==> src/rtl/lsu_pkg.sv <==
// rtl/lsu_pkg.sv - shared load-store unit types: buffered store entry and word offset
package lsu_pkg;

  localparam int LSU_XLEN    = 32;
  localparam int WORD_OFFSET = 2;

  // addr must stay the first member: hazard logic slices it from the MSBs
  typedef struct packed {
    logic [LSU_XLEN-1:0] addr;
    logic [LSU_XLEN-1:0] data;
    logic [3:0]          sel;
  } sb_entry_t;

endpackage

==> src/rtl/store_buffer_if.sv <==
// rtl/store_buffer_if.sv - core-to-core store (c2c_w) and load (c2c_r) channels
interface c2c_w #(
  parameter int XLEN = 32
);
  logic [XLEN-1:0] addr;
  logic [XLEN-1:0] data;
  logic [3:0]      sel;
  logic            we;
  logic            ack;

  modport master (output addr, data, sel, we, input ack);
  modport slave  (input addr, data, sel, we, output ack);
endinterface

interface c2c_r #(
  parameter int XLEN = 32
);
  logic [XLEN-1:0] addr;
  logic [3:0]      sel;
  logic            re;
  logic [XLEN-1:0] data;
  logic            ack;

  modport master (output addr, sel, re, input data, ack);
  modport slave  (input addr, sel, re, output data, ack);
endinterface

==> src/rtl/sync_fifo.sv <==
// rtl/sync_fifo.sv - power-of-two FIFO with all-entries view and per-slot valid mask
module sync_fifo #(
  parameter int WIDTH = 8,
  parameter int DEPTH = 4
) (
  input  logic                        clk,
  input  logic                        reset_n,
  input  logic                        push,
  input  logic [WIDTH-1:0]            push_data,
  input  logic                        pop,
  output logic [WIDTH-1:0]            head_data,
  output logic                        full,
  output logic                        empty,
  output logic [$clog2(DEPTH):0]      count,
  output logic [DEPTH-1:0][WIDTH-1:0] entries,
  output logic [DEPTH-1:0]            valid
);

  localparam int PW = $clog2(DEPTH);

  logic [DEPTH-1:0][WIDTH-1:0] mem;
  logic [PW-1:0]               wr_ptr;
  logic [PW-1:0]               rd_ptr;
  logic [PW:0]                 count_q;
  logic                        do_push;
  logic                        do_pop;

  assign full    = (count_q == (PW+1)'(DEPTH));
  assign empty   = (count_q == '0);
  assign do_push = push & ~full;
  assign do_pop  = pop & ~empty;

  // Payload is deliberately unreset; validity comes only from the pointers/count.
  always_ff @(posedge clk) begin
    if (do_push) mem[wr_ptr] <= push_data;
  end

  always_ff @(posedge clk or negedge reset_n) begin
    if (!reset_n) begin
      wr_ptr  <= '0;
      rd_ptr  <= '0;
      count_q <= '0;
    end else begin
      if (do_push) wr_ptr <= wr_ptr + 1'b1;
      if (do_pop)  rd_ptr <= rd_ptr + 1'b1;
      case ({do_push, do_pop})
        2'b10:   count_q <= count_q + 1'b1;
        2'b01:   count_q <= count_q - 1'b1;
        default: count_q <= count_q;
      endcase
    end
  end

  // A slot is live when its distance from the head (mod DEPTH) is below count.
  always_comb begin
    valid = '0;
    for (int i = 0; i < DEPTH; i++) begin
      if ({1'b0, PW'(i) - rd_ptr} < count_q) valid[i] = 1'b1;
    end
  end

  assign head_data = mem[rd_ptr];
  assign entries   = mem;
  assign count     = count_q;

endmodule

==> src/rtl/store_buffer.sv <==
// rtl/store_buffer.sv - in-order store buffer with load word-address hazard blocking
module store_buffer
  import lsu_pkg::*;
#(
  parameter int XLEN  = 32,
  parameter int DEPTH = 4
) (
  input  logic clk,
  input  logic reset_n,
  c2c_w.slave  lsu_w,
  c2c_r.slave  lsu_r,
  c2c_w.master mem_w,
  c2c_r.master mem_r,
  output logic empty
);

  localparam int WIDTH = $bits(sb_entry_t);
  localparam int CW    = $clog2(DEPTH) + 1;
  localparam int WA_W  = LSU_XLEN - WORD_OFFSET;

  sb_entry_t                   wr_entry;
  sb_entry_t                   head;
  logic [WIDTH-1:0]            head_bits;
  logic [DEPTH-1:0][WIDTH-1:0] entries;
  logic [DEPTH-1:0]            valid;
  logic [DEPTH-1:0]            slot_hit;
  logic [DEPTH-1:0]            unused_slot_bits;
  logic [CW-1:0]               count;
  logic                        full;
  logic                        fifo_empty;
  logic                        ack_q;
  logic                        push;
  logic                        pop;
  logic                        hazard;

  assign wr_entry = '{addr: LSU_XLEN'(lsu_w.addr),
                      data: LSU_XLEN'(lsu_w.data),
                      sel:  lsu_w.sel};

  // ack_q blocks the cycle after an accept so a held we is not taken twice;
  // a full buffer refuses even when the head is leaving this cycle.
  assign push = lsu_w.we & ~full & ~ack_q;
  assign pop  = ~fifo_empty & mem_w.ack;

  always_ff @(posedge clk or negedge reset_n) begin
    if (!reset_n) ack_q <= 1'b0;
    else          ack_q <= push;
  end

  sync_fifo #(
    .WIDTH (WIDTH),
    .DEPTH (DEPTH)
  ) u_fifo (
    .clk       (clk),
    .reset_n   (reset_n),
    .push      (push),
    .push_data (wr_entry),
    .pop       (pop),
    .head_data (head_bits),
    .full      (full),
    .empty     (fifo_empty),
    .count     (count),
    .entries   (entries),
    .valid     (valid)
  );

  assign head = sb_entry_t'(head_bits);

  assign lsu_w.ack  = ack_q;
  assign mem_w.we   = ~fifo_empty;
  assign mem_w.addr = XLEN'(head.addr);
  assign mem_w.data = XLEN'(head.data);
  assign mem_w.sel  = head.sel;

  // Byte enables are ignored: any overlap at word granularity holds the load.
  for (genvar g = 0; g < DEPTH; g++) begin : g_slot
    assign slot_hit[g] = valid[g] &&
                         (entries[g][WIDTH-1 -: WA_W] == WA_W'(lsu_r.addr[XLEN-1:WORD_OFFSET]));
    assign unused_slot_bits[g] = ^entries[g][WIDTH-WA_W-1:0];
  end

  assign hazard = |slot_hit;

  assign mem_r.re   = lsu_r.re & ~hazard;
  assign mem_r.addr = lsu_r.addr;
  assign mem_r.sel  = lsu_r.sel;
  assign lsu_r.data = mem_r.data;
  assign lsu_r.ack  = mem_r.ack & ~hazard;

  assign empty = (count == '0);

endmodule

==> src/flat_wrapper.sv <==
// flat-port wrapper written by rule: the top's interface ports become plain ports
module store_buffer_flat import lsu_pkg::*;
#(
  parameter int XLEN  = 32,
  parameter int DEPTH = 4
)
  (clk, reset_n, empty, lsu_w_addr, lsu_w_data, lsu_w_sel, lsu_w_we, lsu_w_ack, lsu_r_addr, lsu_r_sel, lsu_r_re, lsu_r_data, lsu_r_ack, mem_w_addr, mem_w_data, mem_w_sel, mem_w_we, mem_w_ack, mem_r_addr, mem_r_sel, mem_r_re, mem_r_data, mem_r_ack);
  c2c_w #(.XLEN(XLEN)) lsu_w_i ();
  c2c_r #(.XLEN(XLEN)) lsu_r_i ();
  c2c_w #(.XLEN(XLEN)) mem_w_i ();
  c2c_r #(.XLEN(XLEN)) mem_r_i ();
  input  logic clk;
  input  logic reset_n;
  output logic empty;
  input wire logic [$bits(lsu_w_i.addr)-1:0] lsu_w_addr;
  input wire logic [$bits(lsu_w_i.data)-1:0] lsu_w_data;
  input wire logic [$bits(lsu_w_i.sel)-1:0] lsu_w_sel;
  input wire logic [$bits(lsu_w_i.we)-1:0] lsu_w_we;
  output wire logic [$bits(lsu_w_i.ack)-1:0] lsu_w_ack;
  input wire logic [$bits(lsu_r_i.addr)-1:0] lsu_r_addr;
  input wire logic [$bits(lsu_r_i.sel)-1:0] lsu_r_sel;
  input wire logic [$bits(lsu_r_i.re)-1:0] lsu_r_re;
  output wire logic [$bits(lsu_r_i.data)-1:0] lsu_r_data;
  output wire logic [$bits(lsu_r_i.ack)-1:0] lsu_r_ack;
  output wire logic [$bits(mem_w_i.addr)-1:0] mem_w_addr;
  output wire logic [$bits(mem_w_i.data)-1:0] mem_w_data;
  output wire logic [$bits(mem_w_i.sel)-1:0] mem_w_sel;
  output wire logic [$bits(mem_w_i.we)-1:0] mem_w_we;
  input wire logic [$bits(mem_w_i.ack)-1:0] mem_w_ack;
  output wire logic [$bits(mem_r_i.addr)-1:0] mem_r_addr;
  output wire logic [$bits(mem_r_i.sel)-1:0] mem_r_sel;
  output wire logic [$bits(mem_r_i.re)-1:0] mem_r_re;
  input wire logic [$bits(mem_r_i.data)-1:0] mem_r_data;
  input wire logic [$bits(mem_r_i.ack)-1:0] mem_r_ack;
  assign lsu_w_i.addr = lsu_w_addr;
  assign lsu_w_i.data = lsu_w_data;
  assign lsu_w_i.sel = lsu_w_sel;
  assign lsu_w_i.we = lsu_w_we;
  assign lsu_w_ack = lsu_w_i.ack;
  assign lsu_r_i.addr = lsu_r_addr;
  assign lsu_r_i.sel = lsu_r_sel;
  assign lsu_r_i.re = lsu_r_re;
  assign lsu_r_data = lsu_r_i.data;
  assign lsu_r_ack = lsu_r_i.ack;
  assign mem_w_addr = mem_w_i.addr;
  assign mem_w_data = mem_w_i.data;
  assign mem_w_sel = mem_w_i.sel;
  assign mem_w_we = mem_w_i.we;
  assign mem_w_i.ack = mem_w_ack;
  assign mem_r_addr = mem_r_i.addr;
  assign mem_r_sel = mem_r_i.sel;
  assign mem_r_re = mem_r_i.re;
  assign mem_r_i.data = mem_r_data;
  assign mem_r_i.ack = mem_r_ack;
  store_buffer #(.XLEN(XLEN), .DEPTH(DEPTH)) u_core (.clk(clk), .reset_n(reset_n), .lsu_w(lsu_w_i), .lsu_r(lsu_r_i), .mem_w(mem_w_i), .mem_r(mem_r_i), .empty(empty));
endmodule
==> config.mk <==
export PLATFORM = asap7
export DESIGN_NAME = store_buffer_flat
export DESIGN_NICKNAME = d
export VERILOG_FILES = /design/src/rtl/lsu_pkg.sv /design/src/rtl/store_buffer_if.sv /design/src/rtl/sync_fifo.sv /design/src/rtl/store_buffer.sv /design/src/flat_wrapper.sv
export SDC_FILE = /design/constraint.sdc
export NUM_CORES = 1
export LEC_CHECK = 0
export ABC_AREA = 0
export BUFFER_PORTS_ARGS = -buffer_cell BUFx2_ASAP7_75t_R
export CAP_MARGIN = 30
export CORE_ASPECT_RATIO = 1.2
export CORE_UTILIZATION = 40
export CORNER = TC
export DETAILED_ROUTE_END_ITERATION = 8
export SLEW_MARGIN = 20
export SYNTH_ARGS = -nofsm -noshare
export SYNTH_HDL_FRONTEND = slang
export SYNTH_HIERARCHICAL = 1
export SYNTH_MINIMUM_KEEP_SIZE = 0
export SYNTH_SLANG_ARGS = --single-unit
==> constraint.sdc <==
# times in ps, capacitances in fF
create_clock -name clk -period 370 [get_ports clk]
set_clock_uncertainty 10 [all_clocks]
set_input_delay 37 -clock clk [delete_from_list [all_inputs] [get_ports clk]]
set_output_delay 37 -clock clk [all_outputs]
set_load 2 [all_outputs]
After elaboration in Yosys (flattened, before gate mapping)
Index checks and enable logic that the tools add are counted.

Bits in registers: 280. Latch bits: 0. Bits in writable memories: 0. Bits in read-only memories: 0. Input bits: 142. Output and inout port bits: 141. Word-level logic and storage cells: 59. Memories kept: 0.

$add $sub $neg: 8. Multipliers: 0. Divide/modulo/power cells: 0. $lt $le $gt $ge: 7. Equal/unequal tests: 7. Shift operators: 0. Multiplexer cells: 10. Bitwise gates (word level): 11. Reductions and logical operators: 8.

Operator list (number): $bwmux W272 (1); $bmux W68 S2 (1); $demux W68 S2 (1); $mux W68 (2); $eq A30 B30 Y1 (4); $lt A2 B3 Y1 (4); $and A1 B1 Y1 (7); $lt A2 B3 Y1 const B (2); $pmux W3 S2 (1); $logic_and A1 B1 Y1 (5); $add A2 B1 Y2 const B (2); $mux W1 (4); $not A1 Y1 (4); $reduce_or A4 Y1 (1); $sub A1 B2 Y2 const A (2); $sub A2 B2 Y2 const A (2); $add A3 B1 Y3 const B (1); $eq A3 B3 Y1 const B (1); $logic_not A3 Y1 (1); $sub A3 B1 Y3 const B (1); $eq A2 B1 Y1 const B (1); $eq A2 B2 Y1 const B (1); $ge A2 B1 Y1 const B (1); $reduce_bool A2 Y1 (1).

Logic depth before layout (Yosys ltp)
Depth in word-level cells: 7. Depth in mapped cells: 11. Gate-level depth less buffers: 8.

Cells and area by module
The synthesis kept the hierarchy.

By module, submodules not included: sync_fifo (instances 1, cells each 1606, area an instance 189.380 sq um, seq. area each 81.969 sq um); store_buffer (instances 1, cells each 268, area an instance 29.845 sq um, seq. area each 0.379 sq um).

Worst setup path before layout
Ideal clock, no wire load.

Kind: register to output. Start point: register u_core.u_fifo.rd_ptr[0]. End point: output port lsu_r_ack. Arrival: 355.8 ps. Data required time: 323.0 ps. Setup slack: -32.8 ps. Stages on the path, launching flop included: 12. Buffers on the path: 3. Cells stage by stage: DFFASRHQNx1 BUFx2 BUFx2 BUFx2 AO21x1 NAND2x1 AO21x1 OAI21x1 OR4x1 OR4x1 OA33x2 AND3x2.

Word-level cells in the longest chain between the ends: 7. Elaborated cells on any way between the ends: 19. Classes of those cells: 4 x add/sub; 4 x order compare; 4 x mux; 2 x bitwise; 5 x reduce/logical.

Ends and longest elaborated chain: start, declared (line sync_fifo.sv:23) `logic [PW-1:0] rd_ptr;`; start signal, assigned (line sync_fifo.sv:45) `if (do_pop) rd_ptr <= rd_ptr + 1'b1;`; $sub A2 B2 Y2 (line sync_fifo.sv:58) `if ({1'b0, PW'(i) - rd_ptr} < count_q) valid[i] = 1'b1;`; $lt A2 B3 Y1 (line sync_fifo.sv:58); $mux W1 (line sync_fifo.sv:58); net u_core.valid[2] (line store_buffer.sv:25) `logic [DEPTH-1:0] valid;`; $logic_and A1 B1 Y1 (line store_buffer.sv:77) `assign slot_hit[g] = valid[g] &&`; $reduce_or A4 Y1 (line store_buffer.sv:82) `assign hazard = |slot_hit;`; $not A1 Y1 (line store_buffer.sv:88) `assign lsu_r.ack = mem_r.ack & ~hazard;`; $and A1 B1 Y1 (line store_buffer.sv:88); end, declared (line flat_wrapper.sv:24) `output wire logic [$bits(lsu_r_i.ack)-1:0] lsu_r_ack;`.

The timed path passes the listed nets, and every way through them passes these cells.

Worst setup path in the final report
Start point: register u_core.u_fifo.rd_ptr[0]. End point: output port mem_r_re.

Word-level cells in the longest chain between the ends: 7. Elaborated cells on any way between the ends: 19. Classes of those cells: 4 x add/sub; 4 x order compare; 4 x mux; 2 x bitwise; 5 x reduce/logical.

Ends and longest elaborated chain: $sub A2 B2 Y2 (line sync_fifo.sv:58); $lt A2 B3 Y1 (line sync_fifo.sv:58); $mux W1 (line sync_fifo.sv:58); net u_core.valid[2] (line store_buffer.sv:25); $logic_and A1 B1 Y1 (line store_buffer.sv:77); $reduce_or A4 Y1 (line store_buffer.sv:82); $not A1 Y1 (line store_buffer.sv:84) `assign mem_r.re = lsu_r.re & ~hazard;`; $and A1 B1 Y1 (line store_buffer.sv:84); end, declared (line flat_wrapper.sv:32) `output wire logic [$bits(mem_r_i.re)-1:0] mem_r_re;`.

The timed path passes the listed nets, and every way through them passes these cells.

==> results.yml <==
run_status:
  status: "complete, but fails checks"
  violations: "negative setup slack"
setup_path:
  critPathLaunchType: "flop"
  reg2regPathDepth: 17
  endpoint_kind: "output port"
  cp-startpoint: "u_core/u_fifo/rd_ptr[0]"
  critical_path.slowest_cell: "DFFASRHQNx1"
  crit_chain: "BUFx3, AO21x1, NAND2x1, AO21x1, OAI21x1, OR4x1, OR4x1, OA33x2, AND3x2, BUFx6f"
  required_ps: 323
  worst-endpoint-arrival_ps: 419
  cp_max_fo: 3
  critPathKind: "flop to output port"
  critPathCapture: "mem_r_re"
  worstReg2RegStart: "u_core/u_fifo/count[1]"
  timing.rr.end: "u_core/u_fifo/entries[158]"
  r2r_slack_ps: -91
  max_stage_delay_ps: 67
detailed_routing:
  route.final.wire_length_um: 7081
  drt_iter0_markers: 350
  vias_per_cell: 7.258
  wl_per_cell_um: 2.863
  vias: 17950
  drc: 0
  ant_nets: 0
  first_pass_iters: 4
sta:
  worst_pin_slew_ps: 109.8
  post-route-worst-setup-slack_ps: -95.66
  setup-tns-final_ps: -19097
  finalCritPeriodShare_pct: 125.9
  rsz0062_at_grt: "yes"
  max_slew_margin_pct: 65.68
  setup_violations: 350
  maxSlewViolCount: 0
  final.min_clock_period_ps: 465.7
  fmax_mhz: 2147
  hold_viol: 0
placed_design:
  numPortBuffers: 206
  dp_hpwl_um: 3784
  gp_congestion: 0.6455
layout:
  final_core_util_pct: 54.47
  drive_gt1_share_pct: 46.21
  diodes: 0
  finalNetCount: 2419
  syn2layout_area_growth_pct: 34.85
  n_fill_cell: 2714
global_route:
  gr-usage-all-layers_pct: 11.63
  grt_busiest_layer: "M2"
  grt-ovfl-total: 0
  grt_pass1_vias: 15880
  grt_start_max_net_pins: 41
  use_m3_pct: 24.53
  grt_first_pass_wirelength_um: 9256
  m4_usage_pct: 2.556
  use_m2_pct: 26.51
yosys:
  synth.cell_area_sq_um: 217.6
  syn_avg_cell_area_sq_um: 0.1185
  yosysWarnings: 34
  synth_cells: 1836
clocking:
  tritoncts: "built"
  clock-sinks: 280
  cts_buffers: 17
  cts.clk_slew.worst_paths_ps: 18
  clk_latency_ps: 86
  htreeDepth: 1
  ctsLongestPathBuffers: 3
  cts-root-buf: "BUFx8"
floorplanning:
  die_x_um: 23.29
  num_io_pins: 283
  die_area_sq_um: 641.5
  fp-row-count: 94
  coreArea_sq_um: 538.6
  fp.dieH_um: 27.55
  initial_core_util_pct: 40.39
power_and_ir_drop:
  cellLeakagePower_nw: 285.9
  vdd_drop_max_mv: 7.927
  power.density_nw_per_um2: 22990
  fin_total_pwr_mw: 6.744
hold_path:
  min_path_type: "input port to flop"
flow_run:
  cap_violations: 0
[state kept, by name (all words and copies together) (netlist names)]
name / flops
u_core/u_fifo/entries: 272
u_core/u_fifo/count: 3
u_core/u_fifo/rd_ptr: 2
u_core/u_fifo/wr_ptr: 2
u_core/lsu_w.ack: 1
[placed cells by master (no fill, tap or decap), drive strengths merged]
master and instances:
CKINVDC 2, NOR2 205, OA33 2, OR5 9
OAI22 13, OAI21 6, AND2 5, INV 281
AO221 7, OA211 71, OR3 7, DFFASRHQN 8
MAJ 2, AO22 10, XNOR2 5, TIEHI 8
AO211 1, OA21 73, DFFHQN 272, NAND2 145
OR2 2, AND3 75, XOR2 83, OR4 21
AO21 345, BUF 624, AO222 3
[report_power, final]
part,internal (mW),switching [mW]
clock network,0.323,0.332
logic,2.21,1.75
registers,1.71,0.425
[stage by stage]
step	cells	area [sq um]	worst slack [ps]	hold slack [ps]
floorplan	1842	218.1	1.047	5.837
global placement	2097	229.1	-8.232	28.44
detailed placement	2097	229.1	-9.529	28.50
CTS	2402	272.9	-97.03	0.02427
global route	2473	293.4	-103.5	0.5498
finish	2473	293.4	-95.66	2.851
[repair_timing]
item	4_1_cts	5_1_grt
hold buffers	195	2
resized for setup	266	290
setup buffers	34	44
pin swaps	51	50
endpoints found under the setup margin	248	347
hold endpoints to repair	280	3
cloned	51	42
[layer usage]
metal	share of wire, %	wire length, um	vias to the layer above
M7	0	0	-
M6	0.042	3	0
M5	3.5	251	12
M4	9.3	657	239
M3	50	3543	1225
M2	37	2624	9743
M1	-	-	6729
[worst min-delay path by stage]
stage	from	cells after the start	end	slack, ps
after floorplan	reset_n	0	u_core/lsu_w.ack	6
after global placement	reset_n	1	u_core/u_fifo/count[0]	28
after detailed placement	reset_n	1	u_core/u_fifo/count[0]	29
after CTS	lsu_w_addr[6]	4	u_core/u_fifo/entries[42]	0.02
after global routing	lsu_w_addr[24]	4	u_core/u_fifo/entries[60]	0.5
final	lsu_w_addr[24]	4	u_core/u_fifo/entries[264]	3
[critical path, delay by kind of cell (launching register included)]
family          cells  cell delay [ps]
flops               1               67
buf+inv             2               46
simple gates        4              109
compound gates      4              108
[layout make-up]
class | count | area, sq um | area share [%]
tap | 188 | 5.482 | 1.869
sequential | 280 | 82.35 | 28.07
tie | 8 | 0.3499 | 0.1193
timing repair buffer | 602 | 69.01 | 23.52
multi-input combinational | 1090 | 117.3 | 39.98
inverter | 278 | 12.35 | 4.209
clock buffer | 22 | 5.599 | 1.908
clock inverter | 5 | 0.9477 | 0.3230
Power figures use the tool's default switching activity.
